==> config.mk <==
export PLATFORM = ihp-sg13g2
export DESIGN_NAME = dot_accum_ctrl
export DESIGN_NICKNAME = d
export VERILOG_FILES = /design/src/rtl/dot_accum_ctrl.sv
export SDC_FILE = /design/constraint.sdc
export NUM_CORES = 1
export LEC_CHECK = 0
export BUFFER_PORTS_ARGS = -buffer_cell sg13g2_buf_2
export CAP_MARGIN = 20
export CORE_MARGIN = 24
export CORE_UTILIZATION = 59
export DETAILED_ROUTE_END_ITERATION = 8
export PLACE_DENSITY = 0.87
export SETUP_SLACK_MARGIN = 0.4
export SKIP_CTS_REPAIR_TIMING = 1
export SYNTH_ARGS = -nofsm -noshare
export SYNTH_HDL_FRONTEND = slang
export SYNTH_SLANG_ARGS = --single-unit
export TNS_END_PERCENT = 20
==> constraint.sdc <==
create_clock -name clk -period 2.25 [get_ports clk]
set_input_delay 0.45 -clock clk [delete_from_list [all_inputs] [get_ports clk]]
set_output_delay 0.45 -clock clk [all_outputs]
set_load 0.01 [all_outputs]
==> src/rtl/dot_accum_ctrl.sv <==
// Job sequencer for a pipelined adder tree: gates beats in, tracks
// in-flight beats through the tree latency, accumulates per-beat sums.
module dot_accum_ctrl #(
  parameter int SIZE  = 8,
  parameter int NUM   = 256,
  parameter int LEN_W = 16,
  parameter int ACC_W = 48
) (
  input  logic                         clk,
  input  logic                         rst_n,
  input  logic                         cfg_valid,
  output logic                         cfg_ready,
  input  logic [LEN_W-1:0]             cfg_chunks,
  input  logic                         in_valid,
  output logic                         in_ready,
  input  logic [$clog2(NUM)+SIZE-1:0]  tree_sum,
  output logic                         res_valid,
  input  logic                         res_ready,
  output logic [ACC_W-1:0]             res_data,
  output logic                         res_ovf,
  output logic                         busy
);

  localparam int LAT = $clog2(NUM);
  localparam int TSW = LAT + SIZE;

  typedef enum logic [1:0] {
    IDLE,
    FEED,
    DRAIN,
    DONE
  } state_t;

  state_t           state;
  state_t           state_n;
  logic [LEN_W-1:0] len;
  logic [LEN_W-1:0] issued;
  logic [LEN_W-1:0] recvd;
  logic [LEN_W-1:0] recvd_n;
  logic [LAT-1:0]   vld_pipe;
  logic [ACC_W-1:0] acc;
  logic             ovf;
  logic [ACC_W:0]   sum;
  logic             accept;
  logic             ret;
  logic             cfg_fire;

  assign cfg_ready = (state == IDLE);
  assign in_ready  = (state == FEED);
  assign res_valid = (state == DONE);
  assign busy      = (state != IDLE);
  assign res_data  = acc;
  assign res_ovf   = ovf;

  assign accept   = in_valid & in_ready;
  assign cfg_fire = cfg_valid & cfg_ready;
  assign ret      = vld_pipe[LAT-1];

  assign sum = {1'b0, acc}
             + {{(ACC_W+1-TSW){1'b0}}, tree_sum};

  // FSM looks at the count including this cycle's return
  assign recvd_n = recvd + LEN_W'(ret);

  always_ff @(posedge clk or negedge rst_n) begin
    if (!rst_n) begin
      state <= IDLE;
    end else begin
      state <= state_n;
    end
  end

  always_comb begin
    state_n = state;
    unique case (state)
      IDLE: begin
        if (cfg_fire) begin
          if (cfg_chunks == '0) state_n = DONE;
          else                  state_n = FEED;
        end
      end
      FEED: begin
        if (accept && (issued + LEN_W'(1)) == len)
          state_n = DRAIN;
      end
      DRAIN: begin
        if (recvd_n == len) state_n = DONE;
      end
      DONE: begin
        if (res_ready) state_n = IDLE;
      end
      default: state_n = IDLE;
    endcase
  end

  always_ff @(posedge clk or negedge rst_n) begin
    if (!rst_n) begin
      vld_pipe <= '0;
    end else begin
      vld_pipe <= (vld_pipe << 1) | LAT'(accept);
    end
  end

  always_ff @(posedge clk or negedge rst_n) begin
    if (!rst_n) begin
      len    <= '0;
      issued <= '0;
      recvd  <= '0;
      acc    <= '0;
      ovf    <= 1'b0;
    end else if (cfg_fire) begin
      len    <= cfg_chunks;
      issued <= '0;
      recvd  <= '0;
      acc    <= '0;
      ovf    <= 1'b0;
    end else begin
      if (accept) issued <= issued + LEN_W'(1);
      if (ret) begin
        acc   <= sum[ACC_W-1:0];
        ovf   <= ovf | sum[ACC_W];
        recvd <= recvd_n;
      end
    end
  end

endmodule

# Word level (Yosys, flattened, before mapping)
# Cells that the tools add are included.
dict set report totals {
  elab_cells 44
  register_bits 107
  inputBits 37
  output_inout_bits 53
}
dict set report classes {
  mux 14
  n_addsub 3
  eq_ne 9
  bitwise 4
  n_reduce_logical 7
}
# operator count
set op_table {}
lappend op_table {{$mux 48} 2}
lappend op_table {{$mux 16} 4}
lappend op_table {{$add 48x16->49} 1}
lappend op_table {{$eq 16x16->1} 2}
lappend op_table {{$add 16x1->16} 1}
lappend op_table {{$add 16x1->16 const B} 1}
lappend op_table {{$logic_not 16->1} 1}
lappend op_table {{$mux 2} 5}
lappend op_table {{$or 8x1->8} 1}
lappend op_table {{$pmux 2 s4} 1}
lappend op_table {{$ne 2x1->1 const B} 3}
lappend op_table {{$reduce_bool 2->1} 3}
lappend op_table {{$eq 2x2->1 const B} 2}
lappend op_table {{$reduce_and 4->1} 1}
lappend op_table {{$and 1x1->1} 2}
lappend op_table {{$eq 2x1->1 const B} 1}
lappend op_table {{$logic_not 2->1} 1}
lappend op_table {{$mux 1} 2}
lappend op_table {{$ne 2x2->1 const B} 1}
lappend op_table {{$logic_and 1x1->1} 1}
lappend op_table {{$or 1x1->1} 1}

# Logic depth before layout (Yosys ltp)
# Gate-level depths: netlist of the first run.
dict set report logic_depth {
  depth_word 5
  ltp_mapped 13
}

# Least setup slack after synthesis of the first run
# No wires, ideal clock.
dict set report synth_timing {
  path_kind {input port to flip-flop}
  start {input tree_sum[3]}
  end {register acc[39], in the netlist res_data[39]}
  setup_time_ns 0.122
  cell_stages 12
  n_path_buf 3
  setup_slack_ns 0.380
  arrival_time_ns 1.749
  path_cell_list {nor2_1 -> nor4_2 -> o21ai_1 -> buf_2 -> nand4_1 -> and2_2 -> a221oi_1 -> buf_8 -> or2_2 -> buf_8 -> nor3_2 -> mux2_1}
}
dict set report synth_via {
  elab_chain_cells 3
}
# element line
set synth_lines {}
lappend synth_lines {{start, declared} 16} ;# input logic [$clog2(NUM)+SIZE-1:0] tree_sum,
lappend synth_lines {{$add 48x16->49} 60} ;# + {{(ACC_W+1-TSW){1'b0}}, tree_sum};
lappend synth_lines {{$mux 48} 119} ;# if (ret) begin
lappend synth_lines {{$mux 48} 111} ;# end else if (cfg_fire) begin
lappend synth_lines {{end signal, assigned} 120} ;# acc <= sum[ACC_W-1:0];
lappend synth_lines {{end, declared} 41} ;# logic [ACC_W-1:0] acc;
# Every way passes these cells. The select of a mux whose other input is x is not followed.
# A chain may end at the register's enable or synchronous reset.

# Final worst setup path of the first run
dict set report layout_timing {
  start {register issued[4]}
  end {register state[0]}
}
dict set report layout_via {
  elab_chain_cells 5
}
# element line
set layout_lines {}
lappend layout_lines {{start, declared} 37} ;# logic [LEN_W-1:0] issued;
lappend layout_lines {{start signal, assigned} 118} ;# if (accept) issued <= issued + LEN_W'(1);
lappend layout_lines {{$add 16x1->16} 83} ;# if (accept && (issued + LEN_W'(1)) == len)
lappend layout_lines {{$eq 16x16->1} 83}
lappend layout_lines {{$logic_and 1x1->1} 83}
lappend layout_lines {{$ne 2x1->1 (no source line)} --}
lappend layout_lines {{$reduce_and 4->1 (no source line)} --}
lappend layout_lines {{end signal, assigned} 69} ;# state <= state_n;
lappend layout_lines {{end, declared} 34} ;# state_t state;
# Every way passes these cells.

==> results of run 1 <==
-- critical path: cells and delay by family, from the launching register on --
family           cells  cell delay (ns)
flip-flops           1             0.20
AND/OR/NAND/NOR      7             1.28
AO/OA/AOI/OAI        2             0.26
-- state kept, by name (all words and copies together) (netlist names) --
register,cells
state,2
res_data,48
vld_pipe,8
recvd,16
issued,16
res_ovf,1
len,16
-- path summary, 6_finish.rpt --
kind,startpoint,end,slack (ns)
worst max-delay path,issued[4],state[0],0.38
worst min-delay path,vld_pipe[0],vld_pipe[1],0.20
worst max register to register,issued[4],state[0],0.38
worst min register to register,vld_pipe[0],vld_pipe[1],0.20
max in group asynchronous,rst_n,res_data[4],1.31
min in group asynchronous,rst_n,len[14],0.52
-- metal layers --
layer / part of all wire / up-vias
Metal1: - / 2991
Metal2: 0.51 / 2729
Metal3: 0.41 / 348
Metal4: 0.081 / 2
Metal5: 0.00012 / -
-- cells in the mapped netlist, drive strengths merged (7+ instances only) --
master	n	area, um2
nor4	28	337
nand2b	11	99.8
a21oi	30	283
mux2	26	472
nor2	91	664
inv	29	158
and2	30	274
a22oi	11	119
dfrbpq	107	5240
buf	51	524
nand4	19	207
or3	9	114
nor2b	10	94.3
nor3	21	220
o21ai	53	481
xnor2	63	914
nand2	45	327
xor2	30	435
nand3b	7	88.9
and3	9	114
a21o	16	203
nand3	39	354
-- power by group through the flow --
stage                     logic (mW)  registers, mW  clock network [mW]
final                          0.169           2.54                1.61
after global routing           0.185           2.53                1.70
after CTS                      0.162           2.53                1.63
after detailed placement       0.159           2.56                   0
after global placement         0.152           2.56                   0
after floorplan               0.0911           2.56                   0
-- placed cells by master, fill, tap and decap left out, types with 4 or more instances in the layout --
master and instances:
sg13g2_nor2b_1 8, sg13g2_xor2_1 30, sg13g2_buf_2 96, sg13g2_nand2b_1 11, sg13g2_and3_1 9, sg13g2_a221oi_1 6
sg13g2_a21o_1 16, sg13g2_nand3_1 39, sg13g2_mux2_1 26, sg13g2_dfrbpq_2 8, sg13g2_or3_1 9, sg13g2_and4_1 4
sg13g2_nor2_2 5, sg13g2_nor4_1 20, sg13g2_dfrbpq_1 99, sg13g2_nor4_2 8, sg13g2_nor3_1 14, sg13g2_nor2_1 86
sg13g2_a21oi_1 28, sg13g2_inv_1 33, sg13g2_or2_1 5, sg13g2_o21ai_1 53, sg13g2_nor3_2 7, sg13g2_xnor2_1 63
sg13g2_nand4_1 19, sg13g2_nand3b_1 7, sg13g2_and2_1 28, sg13g2_buf_1 82, sg13g2_buf_16 16, sg13g2_a22oi_1 11
sg13g2_nand2_1 45
-- kinds of logic after synthesis --
kind of cell / after synthesis / share of synthesized area
compound gates: 116 / 0.0979
mux: 26 / 0.0394
xor+xnor: 93 / 0.113
flops: 107 / 0.437
buf+inv: 80 / 0.0569
simple gates: 333 / 0.256
-- layout make-up --
| class | instances | area, um2 | area share |
|---|---|---|---|
| Clock buffer | 17 | 749 | 0.0541 |
| Clock inverter | 5 | 27.2 | 0.00196 |
| Inverter | 29 | 160 | 0.0115 |
| Multi-Input combinational cell | 568 | 6160 | 0.444 |
| Sequential cell | 107 | 5260 | 0.379 |
| Timing Repair Buffer | 181 | 1510 | 0.109 |
==> results.rst, run 1 <==
.. list-table::
   :header-rows: 1

   * - Metric
     - Value
   * - Clock latency on the worst-skew pair
     - between 0.2 and 0.3 ns
   * - Final weighted congestion in routability-driven placement
     - 0.554
   * - Post-layout min period
     - roughly 1.9 ns
   * - Number of max-fanout violations in the final report
     - 1
   * - Antenna violations before repair
     - 0
   * - Sequential area share after synthesis
     - 0.437
   * - Unrepaired setup endpoints after global routing
     - yes
   * - Post-synthesis area per instance
     - ~16 um2
   * - Max_slew headroom
     - 0.870
   * - Via count
     - 6070
   * - Count of antenna-violating nets left after detailed routing
     - 0
   * - Sequential fraction of design power
     - 0.587
   * - Most utilized layer in the global route result
     - Metal2
   * - Fraction of the cycle the final worst path needs
     - 0.832
   * - Cell count after placement
     - 854
   * - Power density over the cells
     - approximately 310 nW/um2
   * - Hpwl dp
     - approximately 18000 um
   * - Least-Margin Pin Slew
     - ~0.33 ns
   * - Clock tree sinks
     - roughly 110
   * - Arrival @ worst endpoint
     - approximately 2 ns
   * - Metal4 Track Usage GR
     - 0.00320
   * - Worst r2r path cells
     - 9
   * - Number of detailed-route iterations in the first pass
     - 5
   * - Signed area change from the synthesized netlist to the final layout
     - 15.7%
   * - Fraction of power spent switching nets
     - 0.152
   * - TritonCTS buffer count
     - 17
   * - Ratio of cells with drive above 1 in the final layout
     - 0.169
   * - Metal4 wire length
     - ~2000 um
   * - Final net count
     - 941
   * - WP data required
     - about 2.4 ns
   * - Final core utilization
     - 0.698
   * - Die extent in x
     - 191 um
   * - Clock input transition at the sequential cells of the worst setup and hold paths
     - ~0.030 ns
   * - Min-Delay Path Depth
     - 0
   * - Total non-filler cell area in the finished layout
     - 13900 um2
   * - Seq cells post-synth
     - about 110
   * - Hold Fails Final Rpt
     - 0
   * - Routing usage on Metal3
     - 0.129
   * - Final worst clock skew
     - around 0.0037 ns
   * - Max Transition Viols Final
     - 0
   * - Clock network fraction of design power
     - 0.373
   * - Top-level I/O count
     - 90
   * - Metal2 layer usage reported by global route
     - 0.229
   * - CP Cell Sequence
     - nand3_1, nor4_2, nand3_1, or3_1, and3_1, or4_1, o21ai_1, nand4_1, a22oi_1
   * - Maximum VDD drop
     - 2.81 mV
   * - Initial core utilization
     - 0.603
   * - Cell seen most often among critical-path stages
     - sg13g2_nand3_1
   * - Worst Path Max Fanout
     - 4
   * - Ant. Diodes
     - 0
   * - Number of maximum-capacitance violations
     - 0
   * - Die Y-Extent
     - around 190 um
   * - Standard cell with the maximum stage delay on the critical path
     - sg13g2_nor4_2
   * - Total placed instance area
     - 12700 um2
   * - Critical Path Source Type
     - flop
   * - Tapcell count
     - 0
   * - Pre-CTS setup slack
     - 0.0947 ns
   * - Logic gate share of total power
     - 0.039
   * - Pin count of the biggest net entering global routing
     - 17
   * - WL Metal3
     - between 10000 and 15000 um
   * - CP peak stage delay
     - between 0.2 and 0.3 ns
   * - Vias per cell
     - around 6.7
   * - Violations in the final reports
     - max-fanout violations
   * - Synthesized area
     - around 12000 um2
   * - Count of unique library cells instantiated by Yosys
     - 36
   * - Synthesized Nets
     - 792
   * - Final TNS setup
     - 0 ns
   * - Wire length of the first global-routing pass
     - 37400 um
   * - Element type at the critical path end
     - flop
   * - FILL cells
     - 861
   * - Standby leakage power
     - roughly 470 nW
   * - Number of input and output port buffers inserted
     - a little under 90
   * - Global-route usage over all layers
     - 0.0872
   * - Maximum level of the CTS H-tree
     - 4
   * - CTS root buffer
     - sg13g2_buf_8
   * - Run status
     - finished, violations left
   * - Site row count
     - 37
   * - Worst setup slack after layout
     - roughly 0.38 ns
   * - Remaining DRCs
     - 0
   * - Maximum clock insertion buffer count
     - 2
   * - Final cell count without fillers
     - 907
   * - Post-Synthesis Cells
     - roughly 760
   * - Hold Path Class
     - flop to flop
   * - Overflow left after global routing
     - 0
   * - Average wire length per cell after detail routing
     - between 20 and 30 um
   * - Kind of critical path
     - flop to flop
   * - Cell internal pwr
     - between 3 and 4 mW
   * - Core Region
     - 19900 um2
   * - Vias in the first global route
     - roughly 5700
   * - Initial drt markers
     - roughly 500
   * - FMAX
     - approximately 530 MHz
   * - Endpoints failing setup
     - 0
   * - Tightest hold margin
     - 0.195 ns
   * - Total Power Consumption
     - 4.32 mW
   * - Switching pwr
     - 656 uW
   * - Most used flip-flop cell after synthesis
     - sg13g2_dfrbpq_1
   * - Ys Warns
     - 1
   * - DRT Metal2 WL
     - about 12000 um
   * - Total wire length after detailed routing
     - approximately 25000 um
   * - Die ar.
     - around 36000 um2
   * - TritonCTS clock tree
     - built
No activity file was read; power rests on OpenSTA's default activity.
==> run 2, diff against run 1 <==
- clock period: 2.25 -> 1.9 ns (I/O delays scaled with it)
==> results.rst, run 2 (synthesis results as in run 1) <==
.. list-table::
   :header-rows: 1

   * - Metric
     - Value
   * - Flip-flop count of the largest register, all copies and words added
     - 48 (unchanged)
   * - TritonCTS clock tree
     - built (unchanged)
   * - Die Y-Extent
     - 191 um (unchanged)
   * - Vias in the first global route
     - 5688 (was 5656)
   * - Hpwl dp
     - 18700 um (was 18200 um)
   * - Number of max-fanout violations in the final report
     - 1 (unchanged)
   * - Max_slew headroom
     - 0.892 (was 0.870)
   * - Worst setup slack after layout
     - 0.0142 ns (was 0.378 ns)
   * - CP peak stage delay
     - 0.23 ns (was 0.25 ns)
   * - Overflow left after global routing
     - 0 (unchanged)
   * - Commonest cells after routing, fill and taps aside
     - sg13g2_buf_2, sg13g2_dfrbpq_1, sg13g2_nor2_1, sg13g2_buf_1, sg13g2_xnor2_1 (was sg13g2_dfrbpq_1, sg13g2_buf_2, sg13g2_nor2_1, sg13g2_buf_1, sg13g2_xnor2_1)
   * - Number of maximum-capacitance violations
     - 0 (unchanged)
   * - Total non-filler cell area in the finished layout
     - 14000 um2 (was 13900 um2)
   * - Core Region
     - 19900 um2 (unchanged)
   * - Clock latency on the worst-skew pair
     - 0.29 ns (about the same)
   * - Fraction of the cycle the final worst path needs
     - 0.993 (was 0.832)
   * - Cell seen most often among critical-path stages
     - sg13g2_buf_1 (was sg13g2_nand3_1)
   * - Standard cell with the maximum stage delay on the critical path
     - sg13g2_nor4_2 (unchanged)
   * - DRT Metal2 WL
     - 13400 um (was 12500 um)
   * - Sequential cell area
     - 5250 um2 (was 5260 um2)
   * - Metal4 wire length
     - 1780 um (was 2000 um)
   * - Vias per cell
     - 6.72 (was 6.69)
   * - Initial core utilization
     - 0.603 (unchanged)
   * - Final core utilization
     - 0.706 (was 0.698)
   * - Average wire length per cell after detail routing
     - 27.8 um (was 27.2 um)
   * - Violations in the final reports
     - max-fanout violations (unchanged)
   * - CP Cell Sequence
     - nand3_1, nor4_2, nand3_1, buf_1, buf_1, buf_1, buf_1, buf_1, buf_1, buf_1, buf_1, buf_1, buf_1, buf_1, buf_1, a21o_1, a21o_1 (was nand3_1, nor4_2, nand3_1, or3_1, and3_1, or4_1, o21ai_1, nand4_1, a22oi_1)
   * - Footprint of the multi-input gates
     - 6250 um2 (was 6160 um2)
   * - Ratio of cells with drive above 1 in the final layout
     - 0.185 (was 0.169)
   * - Maximum level of the CTS H-tree
     - 4 (unchanged)
   * - Final net count
     - 951 (was 941)
   * - Remaining DRCs
     - 0 (unchanged)
   * - Top-level I/O count
     - 90 (unchanged)
   * - Pre-CTS setup slack
     - -0.0143 ns (was 0.0947 ns)
   * - Maximum VDD drop
     - 5.42 mV (was 2.81 mV)
   * - Final worst clock skew
     - 0.00388 ns (was 0.00374 ns)
   * - Tightest hold margin
     - 0.195 ns (about the same)
   * - Hold Path Class
     - flop to flop (unchanged)
   * - Critical Path Source Type
     - flop (unchanged)
   * - TritonCTS buffer count
     - 17 (unchanged)
   * - Number of input and output port buffers inserted
     - 89 (unchanged)
   * - Clock tree sinks
     - 107 (unchanged)
   * - FILL cells
     - 824 (was 861)
   * - Site row count
     - 37 (unchanged)
   * - Signed area change from the synthesized netlist to the final layout
     - 17.0% (was 15.7%)
   * - Max Transition Viols Final
     - 0 (unchanged)
   * - Unrepaired setup endpoints after global routing
     - yes (unchanged)
   * - Hold Fails Final Rpt
     - 0 (unchanged)
   * - Pin count of the biggest net entering global routing
     - 17 (unchanged)
   * - Die ar.
     - 36300 um2 (unchanged)
   * - Standby leakage power
     - 473 nW (was 474 nW)
   * - Ant. Diodes
     - 0 (unchanged)
   * - Power density over the cells
     - 365 nW/um2 (was 311 nW/um2)
   * - WP data required
     - 2.08 ns (was 2.41 ns)
   * - FMAX
     - 530 MHz (was 534 MHz)
   * - Worst Path Max Fanout
     - 5 (was 4)
   * - Via count
     - 6162 (was 6070)
   * - Total placed instance area
     - 12900 um2 (was 12700 um2)
   * - Initial drt markers
     - 486 (was 502)
   * - Kind of critical path
     - flop to flop (unchanged)
   * - Wire length of the first global-routing pass
     - 38200 um (was 37400 um)
   * - Least-Margin Pin Slew
     - 0.270 ns (was 0.325 ns)
   * - Count of antenna-violating nets left after detailed routing
     - 0 (unchanged)
   * - Post-layout min period
     - 1.89 ns (was 1.87 ns)
   * - Arrival @ worst endpoint
     - 2.06 ns (was 2.03 ns)
   * - Die extent in x
     - 191 um (unchanged)
   * - Clock input transition at the sequential cells of the worst setup and hold paths
     - 0.03 ns (about the same)
   * - Commonest non-fill, non-tap cell in the layout
     - sg13g2_buf_2 (was sg13g2_dfrbpq_1)
   * - Tapcell count
     - 0 (unchanged)
   * - Maximum clock insertion buffer count
     - 2 (unchanged)
   * - Total wire length after detailed routing
     - 25500 um (was 24700 um)
   * - Run status
     - finished, violations left (unchanged)
   * - Antenna violations before repair
     - 0 (unchanged)
   * - Number of detailed-route iterations in the first pass
     - 4 (was 5)
   * - CTS root buffer
     - sg13g2_buf_8 (unchanged)
   * - Global-route usage over all layers
     - 0.0894 (was 0.0872)
   * - Element type at the critical path end
     - flop (unchanged)
   * - Final weighted congestion in routability-driven placement
     - 0.548 (was 0.554)
   * - WL Metal3
     - 10400 um (was 10200 um)
   * - Endpoints failing setup
     - 0 (unchanged)
==> run 2: cell types whose count changed in the layout (fill, tap and decap cells not counted), sizes merged <==
cell | before | now
buf | 198 | 208
==> run 2: critical path, delay by kind of cell, from the launching register on <==
| kind | cells | cell delay (ns) |
|---|---|---|
| buffers and inverters | 12 | 0.76 |
| and+or+nand+nor | 3 | 0.55 |
| AOI/OAI and AO/OA | 2 | 0.23 |
| DFF | 1 | 0.20 |
==> run 2: final cells by class <==
| cell class | instances | share of cell area |
|---|---|---|
| Multi-Input combinational cell | 568 | 0.445 |
| Sequential cell | 107 | 0.374 |
| Timing Repair Buffer | 191 | 0.114 |
| Clock buffer | 17 | 0.0534 |
| Inverter | 29 | 0.0113 |
| Clock inverter | 5 | 0.00194 |
==> run 2: worst paths after layout <==
check / start / end / slack, ns / depth (start not counted)
worst max-delay path: issued[5] / issued[12] / 0.01 / 17
worst min-delay path: vld_pipe[0] / vld_pipe[1] / 0.19 / 0
worst max register to register: issued[5] / issued[12] / 0.01 / 17
worst min register to register: vld_pipe[0] / vld_pipe[1] / 0.19 / 0
max in group asynchronous: rst_n / issued[12] / 1.06 / 4
min in group asynchronous: rst_n / issued[13] / 0.33 / 1
==> run 2: power by group <==
| group | total, mW | switching [mW] | internal (mW) |
|---|---|---|---|
| Sequential | 3.00 | 0.0117 | 2.99 |
| Combinational | 0.213 | 0.130 | 0.0831 |
| Clock | 1.90 | 0.637 | 1.27 |
| Total | 5.12 | 0.779 | 4.34 |
==> run 2: per-layer routing <==
metal	part of all wire	vias up	GRT usage
Metal4	0.070	4	0.00246
Metal1	-	3003	-
Metal3	0.41	302	0.130
Metal2	0.52	2853	0.238
Metal5	0.00071	-	0
==> run 2: stage by stage <==
step                      power, mW  setup TNS, ns  instances
after floorplan                3.13              0        755
after global placement         3.21              0        874
after detailed placement       3.22        -0.0159        874
after CTS                      5.12        -0.0167        896
after global routing           5.24         -0.257        917
final                          5.12              0        917
==> run 3, diff against run 2 <==
- CORE_UTILIZATION: 59 -> 35
- PLACE_DENSITY: 0.87 -> 0.58
==> results.rst, run 3 (synthesis results as in run 1) <==
.. list-table::
   :header-rows: 1

   * - Metric
     - Value
   * - Run status
     - finished, violations left (unchanged)
   * - Violations in the final reports
     - max-fanout violations (unchanged)
   * - Flip-flop count of the largest register, all copies and words added
     - 48 (unchanged)
   * - Least-Margin Pin Slew
     - 0.340 ns (was 0.270 ns)
   * - Unrepaired setup endpoints after global routing
     - yes (unchanged)
   * - Cell seen most often among critical-path stages
     - sg13g2_nand4_1 (was sg13g2_buf_1)
   * - Wire length of the first global-routing pass
     - 37600 um (was 38200 um)
   * - Antenna violations before repair
     - 0 (unchanged)
   * - Number of max-fanout violations in the final report
     - 1 (unchanged)
   * - Signed area change from the synthesized netlist to the final layout
     - 17.3% (was 17.0%)
   * - Initial drt markers
     - 215 (was 486)
   * - Pre-CTS setup slack
     - -0.0311 ns (was -0.0143 ns)
   * - Core Region
     - 33500 um2 (was 19900 um2)
   * - Pin count of the biggest net entering global routing
     - 17 (unchanged)
   * - Vias per cell
     - 6.05 (was 6.72)
   * - Kind of critical path
     - flop to flop (unchanged)
   * - Clock tree sinks
     - 107 (unchanged)
   * - Die extent in x
     - 233 um (was 191 um)
   * - Global-route usage over all layers
     - 0.0588 (was 0.0894)
   * - Die Y-Extent
     - 233 um (was 191 um)
   * - Maximum VDD drop
     - 5.28 mV (was 5.42 mV)
   * - Endpoints failing setup
     - 0 (unchanged)
   * - Tapcell count
     - 0 (unchanged)
   * - Fraction of the cycle the final worst path needs
     - 0.889 (was 0.993)
   * - CP peak stage delay
     - 0.20 ns (was 0.23 ns)
   * - Hold Fails Final Rpt
     - 0 (unchanged)
   * - Vias in the first global route
     - 5765 (was 5688)
   * - Total wire length after detailed routing
     - 23900 um (was 25500 um)
   * - Clock input transition at the sequential cells of the worst setup and hold paths
     - 0.03 ns (about the same)
   * - Worst Path Max Fanout
     - 3 (was 5)
   * - Maximum clock insertion buffer count
     - 2 (unchanged)
   * - WP data required
     - 2.07 ns (was 2.08 ns)
   * - Top-level I/O count
     - 90 (unchanged)
   * - Max_slew headroom
     - 0.864 (was 0.892)
   * - Final net count
     - 956 (was 951)
   * - Number of maximum-capacitance violations
     - 0 (unchanged)
   * - Post-layout min period
     - 1.69 ns (was 1.89 ns)
   * - Site row count
     - 48 (was 37)
   * - Critical Path Source Type
     - flop (unchanged)
   * - CTS root buffer
     - sg13g2_buf_8 (unchanged)
   * - Commonest cells after routing, fill and taps aside
     - sg13g2_dfrbpq_1, sg13g2_buf_2, sg13g2_buf_1, sg13g2_nor2_1, sg13g2_xnor2_1 (was sg13g2_buf_2, sg13g2_dfrbpq_1, sg13g2_nor2_1, sg13g2_buf_1, sg13g2_xnor2_1)
   * - Final worst clock skew
     - 0.0101 ns (was 0.00388 ns)
   * - Commonest non-fill, non-tap cell in the layout
     - sg13g2_dfrbpq_1 (was sg13g2_buf_2)
   * - Standard cell with the maximum stage delay on the critical path
     - sg13g2_and4_2 (was sg13g2_nor4_2)
   * - Max Transition Viols Final
     - 0 (unchanged)
   * - Overflow left after global routing
     - 0 (unchanged)
   * - TritonCTS clock tree
     - built (unchanged)
   * - Number of detailed-route iterations in the first pass
     - 4 (unchanged)
   * - Final weighted congestion in routability-driven placement
     - 0.533 (was 0.548)
   * - Number of input and output port buffers inserted
     - 89 (unchanged)
   * - Maximum level of the CTS H-tree
     - 4 (unchanged)
   * - Hpwl dp
     - 18900 um (was 18700 um)
   * - Clock latency on the worst-skew pair
     - 0.31 ns (was 0.29 ns)
   * - FMAX
     - 592 MHz (was 530 MHz)
   * - Element type at the critical path end
     - flop (unchanged)
   * - Die ar.
     - 54300 um2 (was 36300 um2)
   * - Total Power Consumption
     - 5.14 mW (was 5.12 mW)
   * - Standby leakage power
     - 1290 nW (was 473 nW)
   * - Average wire length per cell after detail routing
     - 26.0 um (was 27.8 um)
   * - Count of antenna-violating nets left after detailed routing
     - 0 (unchanged)
   * - Power density over the cells
     - 366 nW/um2 (was 365 nW/um2)
   * - Via count
     - 5578 (was 6162)
   * - Arrival @ worst endpoint
     - 1.86 ns (was 2.06 ns)
   * - Remaining DRCs
     - 0 (unchanged)
   * - Worst setup slack after layout
     - 0.210 ns (was 0.0142 ns)
   * - Ant. Diodes
     - 0 (unchanged)
   * - Hold Path Class
     - flop to flop (unchanged)
   * - CP Cell Sequence
     - and4_2, nand4_1, buf_2, nor3_2, nand4_1, buf_4, mux2_1, a22oi_1, nor4_1, nand4_1, a22oi_1 (was nand3_1, nor4_2, nand3_1, buf_1, buf_1, buf_1, buf_1, buf_1, buf_1, buf_1, buf_1, buf_1, buf_1, buf_1, buf_1, a21o_1, a21o_1)
   * - Ratio of cells with drive above 1 in the final layout
     - 0.171 (was 0.185)
   * - TritonCTS buffer count
     - 17 (unchanged)
   * - Initial core utilization
     - 0.357 (was 0.603)
==> run 3: cell types whose count changed in the layout (fill, tap and decap cells not counted), sizes merged <==
cell | previous run | this run
buf | 208 | 213
==> run 3: metal layers <==
metal,track usage,wire length [um],vias up
Metal1,-,-,3011
Metal2,0.139,12600,2510
Metal3,0.0998,11100,57
Metal4,0,211,0
Metal5,0,0,-
==> run 3: through the flow <==
stage	instances	instance area (um2)	util	hold slack, ns	TNS (ns)
finish	922	14100	0.419	0.188	0
global route	922	14100	0.419	0.168	0
CTS	910	13800	0.410	0.182	0
detailed placement	888	13000	0.387	0.185	-0.172
global placement	888	13000	0.387	0.185	-0.125
floorplan	755	12000	-	0.184	0
==> run 3: report_power, final <==
part / switching (mW) / internal (mW) / total [mW]
clock: 0.649 / 1.27 / 1.92
sequential: 0.0111 / 2.99 / 3.00
combinational: 0.125 / 0.0929 / 0.218
==> run 3: final timing paths <==
| path | cells past startpoint | to | from | slack, ns |
|---|---|---|---|---|
| worst max-delay path | 11 | state[0] | vld_pipe[7] | 0.21 |
| worst min-delay path | 0 | vld_pipe[4] | vld_pipe[3] | 0.19 |
| min in group asynchronous | 1 | len[15] | rst_n | 0.34 |
| max in group asynchronous | 3 | len[3] | rst_n | 1.07 |
| worst max register to register | 11 | state[0] | vld_pipe[7] | 0.21 |
| worst min register to register | 0 | vld_pipe[4] | vld_pipe[3] | 0.19 |
==> run 3: area by class of cell <==
cell class | instances | area [um2]
multi-input combinational | 568 | 6180
clock inverter | 5 | 27.2
timing repair buffer | 196 | 1680
inverter | 29 | 158
sequential | 107 | 5260
clock buffer | 17 | 749
fill | 2080 | 19500
==> run 3: worst max-delay path: cells and delay by family, from the launching register on <==
kind | cells | cell delay (ns)
AO/OA/AOI/OAI | 2 | 0.16
multiplexers | 1 | 0.14
AND/OR/NAND/NOR | 6 | 0.85
flip-flops | 1 | 0.19
buffers and inverters | 2 | 0.22
